[src/rtl/muldiv_pkg.sv]
// Shared definitions for the iterative MIPS multiply/divide unit:
// operation encodings, FSM states and small decode helpers.
package muldiv_pkg;

  typedef enum logic [1:0] {
    OP_MULT  = 2'b00,
    OP_MULTU = 2'b01,
    OP_DIV   = 2'b10,
    OP_DIVU  = 2'b11
  } op_e;

  typedef enum logic [1:0] {
    ST_IDLE,
    ST_CALC,
    ST_FIX
  } state_e;

  // Iteration counter must be able to hold WIDTH.
  function automatic int cnt_width(input int width);
    return $clog2(width + 1);
  endfunction

  function automatic logic is_signed_op(input op_e op);
    return ~op[0];
  endfunction

  function automatic logic is_div_op(input op_e op);
    return op[1];
  endfunction

endpackage

[src/rtl/cond_negate.sv]
// Combinational conditional two's-complement negation: y = neg ? -x : x.
module cond_negate #(
  parameter int WIDTH = 32
) (
  input  logic             neg,
  input  logic [WIDTH-1:0] x,
  output logic [WIDTH-1:0] y
);

  assign y = neg ? (~x + WIDTH'(1)) : x;

endmodule

[src/rtl/muldiv_unit.sv]
// Iterative radix-2 multiply/divide unit owning the MIPS HI/LO registers.
// One shift-add or restoring shift-subtract step per cycle, then a sign-fix cycle.
module muldiv_unit
  import muldiv_pkg::*;
#(
  parameter int WIDTH = 32
) (
  input  logic             clk,
  input  logic             reset,
  input  logic             start,
  input  logic [1:0]       op,
  input  logic [WIDTH-1:0] a,
  input  logic [WIDTH-1:0] b,
  input  logic             hi_we,
  input  logic             lo_we,
  input  logic [WIDTH-1:0] wdata,
  output logic             busy,
  output logic             done,
  output logic [WIDTH-1:0] hi,
  output logic [WIDTH-1:0] lo
);

  localparam int CNT_W = cnt_width(WIDTH);

  state_e                 state, state_next;
  op_e                    op_q;
  logic                   sa, sb, b_zero;
  logic [WIDTH-1:0]       mag_b;
  logic [2*WIDTH-1:0]     acc;
  logic [CNT_W-1:0]       cnt;

  op_e                    op_in;
  logic                   sa_in, sb_in, accept;
  logic [WIDTH-1:0]       mag_a_in, mag_b_in;

  logic [WIDTH:0]         mul_sum, div_cand, div_diff;
  logic [2*WIDTH-1:0]     acc_step;
  logic [2*WIDTH-1:0]     prod_fixed;
  logic [WIDTH-1:0]       quo_fixed, rem_fixed;

  assign op_in  = op_e'(op);
  assign sa_in  = is_signed_op(op_in) & a[WIDTH-1];
  assign sb_in  = is_signed_op(op_in) & b[WIDTH-1];
  assign accept = (state == ST_IDLE) && start;
  assign busy   = (state != ST_IDLE);

  cond_negate #(.WIDTH(WIDTH)) u_neg_a (.neg(sa_in), .x(a), .y(mag_a_in));
  cond_negate #(.WIDTH(WIDTH)) u_neg_b (.neg(sb_in), .x(b), .y(mag_b_in));

  // NOTE: sequential state uses non-blocking (<=) so every flop samples pre-edge values.
  always_ff @(posedge clk) begin
    if (reset) state <= ST_IDLE;
    else       state <= state_next;
  end

  // NOTE: defaults assigned first so no path through the always_comb infers a latch.
  always_comb begin
    state_next = state;
    unique case (state)
      ST_IDLE: if (start) state_next = ST_CALC;
      ST_CALC: if (cnt == CNT_W'(WIDTH - 1)) state_next = ST_FIX;
      ST_FIX:  state_next = ST_IDLE;
      default: state_next = ST_IDLE;
    endcase
  end

  // acc holds {partial product, multiplier} or {remainder, dividend/quotient}.
  // A zero divisor always passes the compare, yielding an all-ones quotient and rem = |a|.
  always_comb begin
    mul_sum  = {1'b0, acc[2*WIDTH-1:WIDTH]} + (acc[0] ? {1'b0, mag_b} : '0);
    div_cand = {acc[2*WIDTH-1:WIDTH], acc[WIDTH-1]};
    div_diff = div_cand - {1'b0, mag_b};
    acc_step = {mul_sum, acc[WIDTH-1:1]};
    if (is_div_op(op_q)) begin
      if (div_cand >= {1'b0, mag_b}) acc_step = {div_diff[WIDTH-1:0], acc[WIDTH-2:0], 1'b1};
      else                           acc_step = {div_cand[WIDTH-1:0], acc[WIDTH-2:0], 1'b0};
    end
  end

  // NOTE: pure datapath registers carry no reset; they are always loaded on accept before use.
  always_ff @(posedge clk) begin
    if (accept) begin
      op_q   <= op_in;
      sa     <= sa_in;
      sb     <= sb_in;
      b_zero <= (b == '0);
      mag_b  <= mag_b_in;
      acc    <= {{WIDTH{1'b0}}, mag_a_in};
      cnt    <= '0;
    end else if (state == ST_CALC) begin
      acc <= acc_step;
      cnt <= cnt + CNT_W'(1);
    end
  end

  // Negating |rem| by sa restores the original dividend for divide-by-zero.
  cond_negate #(.WIDTH(2*WIDTH)) u_neg_prod (.neg(sa ^ sb), .x(acc), .y(prod_fixed));
  cond_negate #(.WIDTH(WIDTH)) u_neg_quo (
    .neg((sa ^ sb) & ~b_zero), .x(acc[WIDTH-1:0]), .y(quo_fixed)
  );
  cond_negate #(.WIDTH(WIDTH)) u_neg_rem (.neg(sa), .x(acc[2*WIDTH-1:WIDTH]), .y(rem_fixed));

  always_ff @(posedge clk) begin
    if (reset) begin
      hi   <= '0;
      lo   <= '0;
      done <= 1'b0;
    end else begin
      done <= (state == ST_FIX);
      if (state == ST_FIX) begin
        if (is_div_op(op_q)) begin
          hi <= rem_fixed;
          lo <= quo_fixed;
        end else begin
          hi <= prod_fixed[2*WIDTH-1:WIDTH];
          lo <= prod_fixed[WIDTH-1:0];
        end
      end else if (state == ST_IDLE) begin
        if (hi_we) hi <= wdata;
        if (lo_we) lo <= wdata;
      end
    end
  end

endmodule
[config.mk]
export PLATFORM = asap7
export DESIGN_NAME = muldiv_unit
export DESIGN_NICKNAME = d
export VERILOG_FILES = /design/src/rtl/muldiv_pkg.sv /design/src/rtl/cond_negate.sv /design/src/rtl/muldiv_unit.sv
export SDC_FILE = /design/constraint.sdc
export NUM_CORES = 1
export LEC_CHECK = 0
export BUFFER_PORTS_ARGS = -buffer_cell BUFx4_ASAP7_75t_R
export CORE_ASPECT_RATIO = 2
export CORE_MARGIN = 1
export CORE_UTILIZATION = 50
export CORNER = WC
export DETAILED_ROUTE_END_ITERATION = 12
export GPL_TIMING_DRIVEN = 0
export MAX_ROUTING_LAYER = M5
export PLACE_DENSITY_LB_ADDON = 0.08
export SLEW_MARGIN = 20
export SYNTH_ARGS = -nofsm -noshare
export SYNTH_HDL_FRONTEND = slang
export SYNTH_SLANG_ARGS = --single-unit
export TNS_END_PERCENT = 10
[constraint.sdc]
# times in ps, capacitances in fF
create_clock -name clk -period 1170 [get_ports clk]
set_clock_uncertainty 10 [all_clocks]
set_input_delay 0 -clock clk [delete_from_list [all_inputs] [get_ports clk]]
set_output_delay 0 -clock clk [all_outputs]
set_load 0.5 [all_outputs]
Word-level counts from Yosys, hierarchy flattened
Index checks and enable logic that the tools add are counted.
{"block": "totals", "regBits": 174, "inputBits": 103, "output_inout_bits": 66}
{"block": "classes", "n_eq_ne": 5, "n_mux": 21, "order_cmp": 1, "n_addsub": 8, "n_reduce_logical": 11, "bitwise_logic": 11}
{"operator": "$mux 32", "count": 15}
{"operator": "$mux 64", "count": 3}
{"operator": "$add 32x1->32 const B", "count": 4}
{"operator": "$not 32->32", "count": 4}
{"operator": "$add 64x1->64 const B", "count": 1}
{"operator": "$not 64->64", "count": 1}
{"operator": "$add 32x32->33", "count": 1}
{"operator": "$ge 33x32->1", "count": 1}
{"operator": "$logic_not 32->1", "count": 1}
{"operator": "$sub 32x32->32", "count": 1}
{"operator": "$reduce_bool 2->1", "count": 5}
{"operator": "$add 6x1->6 const B", "count": 1}
{"operator": "$eq 6x5->1 const B", "count": 1}
{"operator": "$reduce_and 2->1", "count": 3}
{"operator": "$mux 2", "count": 2}
{"operator": "$ne 2x2->1 const B", "count": 2}
{"operator": "$pmux 2 s2", "count": 1}
{"operator": "$and 1x1->1", "count": 3}
{"operator": "$eq 2x1->1 const B", "count": 1}
{"operator": "$eq 2x2->1 const B", "count": 1}
{"operator": "$logic_not 2->1", "count": 1}
{"operator": "$not 1->1", "count": 2}
{"operator": "$logic_and 1x1->1", "count": 1}
{"operator": "$xor 1x1->1", "count": 1}

Depth between registers and ports, before layout
Gate-level depths: netlist (run 1).
{"block": "logic_depth", "depth_word": 5, "ltp_mapped": 20, "ltp_nobuf": 12}

By module
A second synthesis (run 1) with hierarchy kept.
{"block": "hier_totals", "hier_cells": 2654, "hier_area_um2": 310.379}
{"mod": "muldiv_unit", "area_each_um2": 229.416, "cells_each": 1980, "seq_area_each_um2": 50.447, "n_inst": 1}
{"mod": "cond_negate at u_neg_a ...", "area_each_um2": 13.195, "cells_each": 108, "seq_area_each_um2": 0.000, "n_inst": 4}
{"mod": "cond_negate at u_neg_prod", "area_each_um2": 28.183, "cells_each": 242, "seq_area_each_um2": 0.000, "n_inst": 1}

Worst setup path before layout (run 1)
OpenSTA, ideal clock, no wires.
{"block": "synth_timing", "path_kind": "reg-to-reg", "from": "register acc[0]", "to": "register acc[61]", "arrival_ps": 930.5, "setup_ps": 29.8, "required_time_ps": 1130.2, "slack_ps": 199.7, "synth_period_minus_slack_ps": 970.3, "path_stages_with_launch": 20, "path_buffers": 7, "path_cell_list": "DFFHQNx1 -> BUFx2 -> BUFx2 -> BUFx2 -> BUFx2 -> BUFx2 -> BUFx2 -> BUFx2 -> OR2x2 -> FAx1 -> INVx1 -> OA21x2 -> OA21x2 -> AO31x2 -> AOI211x1 -> OR2x2 -> AO21x1 -> AO32x1 -> XOR2x2 -> AO221x1"}
{"block": "synth_between", "elab_chain_len": 3}
{"element": "start: declaration", "line": "muldiv_unit.sv:29", "rtl": "logic [2*WIDTH-1:0] acc;"}
{"element": "start signal: assignment", "line": "muldiv_unit.sv:88", "rtl": "acc <= {{WIDTH{1'b0}}, mag_a_in};"}
{"element": "start signal: assignment", "line": "muldiv_unit.sv:91", "rtl": "acc <= acc_step;"}
{"element": "$mux 32", "line": "muldiv_unit.sv:70", "rtl": "mul_sum = {1'b0, acc[2*WIDTH-1:WIDTH]} + (acc[0] ? {1'b0, mag_b} : '0);"}
{"element": "$add 32x32->33", "line": "muldiv_unit.sv:70"}
{"element": "$mux 64", "line": "muldiv_unit.sv:74", "rtl": "if (is_div_op(op_q)) begin"}
No other way between the ends.
A chain may end at the register's enable or synchronous reset.

Worst setup path in the final report (run 1)
Same ends and word-level chain as after synthesis.

==> impl_metrics.yaml, run 1 <==
final_layout:
  syn_to_final_growth_pct: 19.44
  drive_above_1_share_pct: 54.92
  nNetsFinal: 2774
  nFillCells: 2964
  finish.instance_area_um2: 310.6
  diodes: 0
synth:
  netlist.top_cell.by_area: "DFFHQNx1"
  yosysWarnings: 1
  ys.flop_type: "DFFHQNx1"
  yosysTopAreaCellShare_pct: 19.40
  synthCells: 2228
  yosysMostFrequentCell: "BUFx2"
  ys_async_sr_fraction_pct: 0
  ys_seq_elements: 173
  synth.distinct_cells: 41
  synth_common_cells: "BUFx2, XNOR2x2, AO21x1, DFFHQNx1, INVx1"
  syn_area_per_cell_um2: 0.1167
  synth-seq-area-share_pct: 19.40
  ys_top_cells_by_area: "DFFHQNx1, XNOR2x2, BUFx2"
  syn-cell-area_um2: 260.0
  synthesis.nets: 2333
drt:
  num_vias: 23270
  m2_length_um: 2521
  wl_m4_um: 655
  avgViaCountPerCell: 7.969
  routed-wl-m3_um: 5386
  drt_iter0_markers: 460
  drc: 0
  dr.pass1.iters: 5
  detail-route-antenna-nets: 0
  avgRoutedWirePerCell_um: 3.075
  postRouteWirelength_um: 8978
worst_setup_path:
  rr_endpoint: "acc[61]"
  worst-path-max-fanout: 19
  required_ps: 1257
  endpoint_kind: "register"
  r2r_setup_slack_ps: 33
  r2r_start: "acc[0]"
  critPathArrivalTime_ps: 1224
  rr_worst_depth: 18
  start_kind: "register"
  crit_type: "reg -> reg"
sta:
  period_share_pct: 97.15
  max_freq_mhz: 879.8
  hold_violations: 0
  period_minus_slack_ps: 1137
  rsz0062_at_grt: "false"
  max_slew_margin_pct: 34.31
  setup_viol: 0
  slew_violations: 0
  tightest_slew_ps: 210.2
  fin_hold_ws_ps: 3.138
power_and_ir_drop:
  pwr-share-comb_pct: 59.5
  leakagePower_nw: 3837
  p_sw_share_pct: 38.63
  sequentialPowerShare_pct: 21.8
  p_int_mw: 0.5220
  clkPwrFrac_pct: 18.7
  ir_drop_v: 0.001536
  power_density_nw_per_um2: 2759
  switching_power_mw: 0.3310
clock_tree:
  cts-buffers-inserted: 17
  clk_root_buffer_cell: "BUFx8"
  clock-sinks: 173
  path_clk_slew_ps: 21
  cts_buffer_depth: 2
  cts_tree: "done"
  cts-htree-levels: 4
  cts_setup_buffers: 0
  clock_latency_ps: 125
global_route:
  grt_overflow: 0
  grt_use_total_pct: 22.11
  grt_pass1_wl_um: 12770
  grt_max_degree: 20
  grt_pass1_vias: 21328
place:
  dpl-instance-area_um2: 284.1
  io_buffers: 168
  finalWeightedCongestion: 0.7537
  place_hpwl_um: 7327
hold_path:
  hold_path.class: "in -> reg"
  worstHoldStart: "b[2]"
  worst_hold_path.endpoint: "mag_b[2]"
  whs_path_depth: 5
status:
  outcome: "complete, no violations"
die:
  die_area_um2: 620.7
  io-pin-count: 169
  rows: 119
  fp.dieW_um: 18.12
  core_um2: 517.0
  die_h_um: 34.25
  initial_core_util_pct: 50.29
job:
  maxCapViolCount: 0
==> flip-flops by register name, indices dropped and copies added (netlist names) <==
signal and cells:
mag_b 32, done 1, lo 32, sa 1, b_zero 1, acc 64, cnt 6, state 2
sb 1, op_q 1, hi 32
==> per-layer routing <==
layer,share of wire (%),track usage (%)
M2,28,28.91
M3,60,43.92
M4,7.3,2.173
M5,4.6,5.158
M6,0,-
M7,0,-
==> layout by cell type, fill, tap and decap left out, drive strengths merged, types with 72 or more instances in the layout <==
cell type	n
OA21	161
INV	180
AO21	173
DFFHQN	173
BUF	670
AND2	126
OA211	112
AND3	112
NAND2	98
OR3	112
XNOR2	195
NOR2	72
==> area by class of cell <==
class	instances	area, µm²	share of cell area [%]
multi-input cells	1656	185.5	59.72
flip-flops and latches	173	50.45	16.24
repair buffers	423	35.74	11.51
plain buffers	226	16.50	5.315
inverters	172	7.538	2.427
well taps	238	6.940	2.235
clock buffers	21	6.138	1.977
clock inverters	11	1.793	0.5775
==> power by group through the flow <==
stage | sequential, mW | combinational [mW] | clock (mW)
after floorplan | 0.187 | 0.402 | 0
after global placement | 0.191 | 0.485 | 0
after detailed placement | 0.191 | 0.488 | 0
after CTS | 0.187 | 0.502 | 0.160
after global routing | 0.188 | 0.523 | 0.164
final | 0.187 | 0.510 | 0.160
==> through the flow <==
stage	worst slack [ps]	setup TNS [ps]	util [%]	power [mW]	instances
floorplan	199.7	0	-	0.5888	2228
global placement	-24.15	-27.07	54.95	0.6752	2634
detailed placement	-29.69	-36.28	54.95	0.6787	2634
CTS	55.52	0	60.06	0.8487	2920
global route	21.04	0	60.06	0.8750	2920
finish	33.34	0	60.06	0.8568	2920
==> worst max-delay path, stage by stage, from the launching register on <==
cell and delay (ps):
DFFHQNx1 73, BUFx2 52, BUFx2 76, BUFx2 74, BUFx2 107, BUFx3 83
BUFx2 81, OR2x2 54, FAx1 36, INVx1 46, OA21x2 42, OA21x2 34
AO31x2 46, AOI211x1 42, OR2x2 55, AO21x1 48, AO32x1 54, XOR2x2 50
AO221x1 38
==> worst max-delay path by stage <==
| stage | start | endpoint | slack, ps | cells past startpoint |
|---|---|---|---|---|
| 2_1_floorplan | acc[0] | acc[61] | 200 | 19 |
| 3_3_place_gp | acc[0] | acc[61] | -24 | 19 |
| 3_5_place_dp | acc[0] | acc[61] | -30 | 19 |
| 4_1_cts | acc[0] | acc[61] | 56 | 18 |
| 5_1_grt | acc[0] | acc[61] | 21 | 18 |
| 6_report | acc[0] | acc[61] | 33 | 18 |
==> timing repair <==
item	in CTS	in global routing
hold endpoints to repair	109	0
endpoints found under the setup margin	2	0
resized for setup	1	0
hold buffers	255	0
==> kinds of logic (layout without fill, tap and decap cells) <==
| kind of cell | Yosys count | count (layout) | share of synthesized area (%) |
|---|---|---|---|
| flip-flops | 173 | 173 | 19.40 |
| AND/OR/NAND/NOR | 704 | 704 | 24.80 |
| XOR/XNOR | 247 | 247 | 15.24 |
| buffers and inverters | 399 | 853 | 9.269 |
| AO/OA/AOI/OAI | 669 | 669 | 29.42 |
| adder cells (fa/ha/maj) | 36 | 36 | 1.873 |
Note: power is estimated with default switching activity, not from simulation.
==> run 2, diff against run 1 <==
Settings changed: SYNTH_HIERARCHICAL set to 1, SYNTH_MINIMUM_KEEP_SIZE set to 0.
==> run 2 against run 1 <==
Net effect: cell area rose by 14%; non-clock buffer count fell by 65; clock power rose by 7%; fmax rose by 9.8%; worst setup slack improved by 100 ps; highest routed layer unchanged; sequential power barely moved; critical path type unchanged; synthesized cell count rose by 19%; flip-flop and latch count did not move; largest power group unchanged; routed wire length rose by 3.5%; area after synthesis rose by 19%; core utilization fell by 2.4 points; sequential share of layout area fell by 2.1 points.
==> impl_metrics.yaml, run 2 <==
place:
  place_hpwl_um: 7195
  io_buffers: 168
  dpl-instance-area_um2: 335.1
  finalWeightedCongestion: 0.7165
clock_tree:
  clock-sinks: 173
  cts_setup_buffers: 0
  clk_root_buffer_cell: "BUFx8"
  clock_latency_ps: 121
  cts-htree-levels: 4
  cts_buffer_depth: 2
  path_clk_slew_ps: 23
  cts-buffers-inserted: 17
  cts_tree: "done"
drt:
  num_vias: 26722
  avgViaCountPerCell: 8.179
  dr.pass1.iters: 6
  avgRoutedWirePerCell_um: 2.844
  drt_iter0_markers: 595
  postRouteWirelength_um: 9292
  drc: 0
  detail-route-antenna-nets: 0
synth:
  synth_fa_ha_area_share_pct: 1.527
  synth_compound_area_share_pct: 28.57
  yosysTopAreaCellShare_pct: 16.25
  ys_top_cells_by_area: "DFFHQNx1, XNOR2x2, OA21x2"
  syn-cell-area_um2: 310.4
  synth_comb_area_leader: "compound AO/OA/AOI/OAI gates"
  yosysWarnings: 37
  synth.distinct_cells: 54
  synth-seq-area-share_pct: 16.25
  synthesis.nets: 2759
  ys_async_sr_fraction_pct: 0
  synth-xor-area-share_pct: 16.92
  synthCells: 2654
  yosysMostFrequentCell: "OA21x2"
  synth-simple-area-share_pct: 27.40
  ys_seq_elements: 173
  ys.flop_type: "DFFHQNx1"
  synth_common_cells: "OA21x2, AO21x1, BUFx2, NAND2x1, AND2x2"
  netlist.top_cell.by_area: "DFFHQNx1"
  syn_area_per_cell_um2: 0.1169
power_and_ir_drop:
  pwr-share-comb_pct: 64.3
  ir_drop_v: 0.001341
  p_sw_share_pct: 39.12
  switching_power_mw: 0.3912
  leakagePower_nw: 4235
  power_density_nw_per_um2: 2814
  p_int_mw: 0.6047
  clkPwrFrac_pct: 17.1
  sequentialPowerShare_pct: 18.6
sta:
  slew_violations: 0
  rsz0062_at_grt: "false"
  period_minus_slack_ps: 1036
  setup_viol: 0
  tns_ps: 0
  max_slew_margin_pct: 23.66
  tightest_slew_ps: 244.3
  max_freq_mhz: 965.6
  hold_violations: 0
  period_share_pct: 88.51
global_route:
  grt_pass1_vias: 23187
  grt_max_degree: 21
  grt_pass1_wl_um: 13480
  grt_use_total_pct: 19.41
  grt_overflow: 0
final_layout:
  drive_above_1_share_pct: 55.47
  syn_to_final_growth_pct: 14.51
  largest_register_ffs: 64
  nFillCells: 3454
  top_register: "acc"
  diodes: 0
  most-common-layout-cells: "BUFx2, OA21x2, AO21x1"
  final_common_cell: "BUFx2"
  nNetsFinal: 3099
  finish.instance_area_um2: 355.4
die:
  die_h_um: 37.23
  rows: 130
  io-pin-count: 169
  fp.dieW_um: 19.62
  core_um2: 616.0
  initial_core_util_pct: 50.39
  die_area_um2: 730.4
worst_setup_path:
  path_cells: "BUFx2 > BUFx2 > BUFx2 > BUFx2 > OR2x2 > FAx1 > INVx1 > OA21x2 > OA21x2 > AO21x1 > AOI211x1 > OR3x1 > AOI22x1 > OA21x2 > XNOR2x2 > OA221x2"
  crit_type: "reg -> reg"
  crit_path_frequent_cell: "BUFx2"
  r2r_setup_slack_ps: 134
  required_ps: 1269
  critPathArrivalTime_ps: 1135
  endpoint_kind: "register"
  slowest_delay_ps: 103
  slowest_stage: "DFFHQNx1"
  start_kind: "register"
  worst-path-max-fanout: 10
job:
  maxCapViolCount: 0
status:
  outcome: "complete, no violations"
hold_path:
  hold_path.class: "in -> reg"
==> run 2: cell types whose count changed after synthesis, moves of 37 or more <==
| cell | change |
|---|---|
| NAND2x1 | +103 |
| OR4x1 | +93 |
| XOR2x2 | +64 |
| AND3x1 | -63 |
| OA21x2 | +62 |
| AND2x2 | +61 |
| AO21x1 | +48 |
| BUFx3 | +37 |
==> run 2: path summary, 6_finish.rpt <==
kind,cells past startpoint,start,to
setup / recovery,16,acc[0],acc[61]
hold / removal,5,b[30],mag_b[30]
setup reg to reg,16,acc[0],acc[61]
hold reg to reg,2,cnt[4],cnt[4]
==> run 2: layout make-up <==
type / count / area (µm²) / share of cell area (%)
clock inverter: 11 / 2.566 / 0.7220
inverter: 176 / 7.990 / 2.248
buffer: 263 / 20.97 / 5.899
multi-input combinational: 2042 / 231.0 / 64.99
sequential: 173 / 50.45 / 14.19
tap: 260 / 7.582 / 2.133
clock buffer: 21 / 6.590 / 1.854
timing repair buffer: 321 / 28.30 / 7.962
==> run 2: repair_timing <==
| item | CTS | global route |
|---|---|---|
| hold endpoints to repair | 73 | 0 |
| hold buffers | 153 | 0 |
| resized for setup | 0 | 0 |
==> run 2: per-stage QoR <==
stage / instances / hold WS (ps) / utilization [%] / setup WS [ps] / power, mW
2_1_floorplan: 2654 / -15.13 / - / 303.7 / 0.7161
3_3_place_gp: 3082 / 19.65 / 54.40 / 159.5 / 0.8152
3_5_place_dp: 3082 / 20.65 / 54.40 / 159.4 / 0.8164
4_1_cts: 3267 / 0.04832 / 57.70 / 149.2 / 0.9935
5_1_grt: 3267 / 0.06894 / 57.70 / 113.4 / 1.026
6_report: 3267 / 2.903 / 57.70 / 134.4 / 1.000
==> run 2: power by group through the flow <==
stage	clock network [mW]	logic, mW	registers, mW
after floorplan	0	0.529	0.187
after global placement	0	0.625	0.190
after detailed placement	0	0.626	0.190
after CTS	0.172	0.636	0.186
after global routing	0.176	0.662	0.187
final	0.171	0.643	0.186
==> run 2: kinds of logic after synthesis <==
family,Yosys count
flip-flops,173
adder cells (fa/ha/maj),35
buffers and inverters,439
AO/OA/AOI/OAI,774
XOR/XNOR,324
AND/OR/NAND/NOR,909
==> run 2: worst max-delay path: cells and delay by family (launching register included) <==
family                   cells  cell delay, ps
AND/OR/NAND/NOR              2             127
flip-flops                   1             103
adder cells (fa/ha/maj)      1              36
XOR/XNOR                     1              58
buffers and inverters        5             355
AO/OA/AOI/OAI                7             324
==> run 2: per-layer routing <==
layer	global-route usage [%]	vias to the layer above	routed length [µm]
M1	-	9987	-
M2	33.14	14628	3310
M3	31.99	1871	4736
M4	2.585	236	887
M5	4.218	0	358
M6	-	0	0
M7	-	-	0
==> run 3, diff against run 2 <==
Clock period 1170 ps to 990 ps, I/O delays scaled along.
==> run 3 against run 2 <==
Net effect: core utilization hardly changed; hold slack worse by 0.44 ps; flip-flop and latch count stayed put; routed wire length hardly changed; combinational power is 18% higher; fmax is 7.1% higher; register-to-register slack worse by 110 ps; clock power is 18% higher; sequential power is 18% higher; die area stayed put; critical endpoint is now hi[20]; sequential share of layout area hardly changed.
==> impl_metrics.yaml, run 3 (synthesis gave the netlist of run 2 again) <==
worst_setup_path:
  start_kind: "register"
  endpoint_kind: "register"
  required_ps: 1090
  worst-path-max-fanout: 19
  slowest_stage: "OR5x2"
  critPathArrivalTime_ps: 1067
  cp_top_family: "simple AND/OR/NAND/NOR gates"
  slowest_delay_ps: 115
  crit_type: "reg -> reg"
  path_cells: "BUFx2 > INVx1 > BUFx3 > OR5x2 > OR5x2 > OR4x2 > OA21x2 > XOR2x1 > AND2x2 > AO21x1 > OA21x2 > OA211x2 > BUFx2"
  crit_buf_inv: 4
place:
  place_hpwl_um: 7195
  dpl-instance-area_um2: 335.1
  io_buffers: 168
  dp_worst_setup_slack_ps: -20.57
  finalWeightedCongestion: 0.7165
  dp.cells: 3082
global_route:
  m2_usage_pct: 33.14
  use_m4_pct: 2.585
  grt_pass1_wl_um: 13480
  use_m3_pct: 31.99
  grt_overflow: 0
  grt_pass1_vias: 23187
  top_usage_layer: "M2"
  grt_max_degree: 21
  grt_use_total_pct: 19.41
sta:
  tns_ps: 0
  hold_violations: 0
  setup_viol: 0
  fin_ws_ps: 23.17
  rsz0062_at_grt: "false"
  period_minus_slack_ps: 966.8
  tightest_slew_ps: 244.3
  period_share_pct: 97.66
  max_slew_margin_pct: 23.65
  max_freq_mhz: 1034
  slew_violations: 0
drt:
  detail-route-antenna-nets: 0
  m2_length_um: 3312
  dr.pass1.iters: 6
  wl_m4_um: 887
  drt_iter0_markers: 600
  num_vias: 26726
  postRouteWirelength_um: 9294
  avgViaCountPerCell: 8.181
  avgRoutedWirePerCell_um: 2.845
  routed-wl-m3_um: 4733
  drc: 0
final_layout:
  syn_to_final_growth_pct: 14.54
  fin_cells: 3267
  nNetsFinal: 3099
  drive_above_1_share_pct: 55.47
  finish.instance_area_um2: 355.5
  diodes: 0
  top_register: "acc"
  largest_register_ffs: 64
  most-common-layout-cells: "BUFx2, OA21x2, AO21x1"
  final_common_cell: "BUFx2"
die:
  die_h_um: 37.23
  fp.dieW_um: 19.62
  die_area_um2: 730.4
  core_um2: 616.0
  rows: 130
  io-pin-count: 169
  initial_core_util_pct: 50.39
power_and_ir_drop:
  ir_drop_v: 0.001586
  leakagePower_nw: 4237
  finalPower_mw: 1.182
  power_density_nw_per_um2: 3324
clock_tree:
  cts_buffer_depth: 2
  clk_root_buffer_cell: "BUFx8"
  cts-htree-levels: 4
  clock_latency_ps: 122
  cts_tree: "done"
  clock-sinks: 173
  cts-buffers-inserted: 17
  path_clk_slew_ps: 23
status:
  outcome: "complete, no violations"
job:
  maxCapViolCount: 0
hold_path:
  hold_path.class: "in -> reg"
-- run 3: cell types whose count changed in the layout (fill, tap and decap cells not counted) --
cell | before | now
BUFx2 | 361 | 357
BUFx3 | 38 | 41
BUFx4f | 4 | 5
-- run 3: metal layers --
layer  vias up  share of wire [%]
M3        1856                 51
M7           -                  0
M2       14633                 36
M6           0                  0
M4         250                9.5
M5           0                3.9
M1        9987                  -
-- run 3: area by class of cell --
cell class                 instances  area (µm²)
buffer                           263       21.05
clock buffer                      21       6.590
multi-input combinational       2042       231.0
tap                              260       7.582
clock inverter                    11       2.566
timing repair buffer             321       28.30
fill                            3456       260.5
inverter                         176       7.990
sequential                       173       50.45
-- run 3: path summary, 6_finish.rpt --
kind                     to   start  cells past startpoint  slack, ps
hold / removal    mag_b[30]   b[30]                      5          2
setup / recovery     hi[20]  acc[0]                     13         23
hold reg to reg      cnt[4]  cnt[4]                      2         93
setup reg to reg     hi[20]  acc[0]                     13         23
-- run 3: per-stage QoR --
step	util (%)	hold slack, ps
floorplan	-	-15.13
global placement	54.40	19.65
detailed placement	54.40	20.65
CTS	57.70	0.04832
global route	57.71	0.06894
finish	57.71	2.461
-- run 3: worst reg2reg max path, stage by stage (launching register included) --
cell and delay, ps:
DFFHQNx1 104, BUFx2 74, INVx1 78, BUFx3 82
OR5x2 127, OR5x2 114, OR4x2 91, OA21x2 48
XOR2x1 38, AND2x2 40, AO21x1 37, OA21x2 38
OA211x2 47, BUFx2 30
-- run 3: repair_timing --
item                                    CTS  global route
hold endpoints to repair                 73             0
endpoints found under the setup margin    5            14
hold buffers                            153             0
setup buffers                             0             0
pin swaps                                 0             0
resized for setup                         2             3
-- run 3: report_power, final --
part	internal (mW)	switching (mW)	total [mW]
Sequential	0.200	0.0193	0.220
Combinational	0.395	0.361	0.760
Clock	0.120	0.0818	0.202
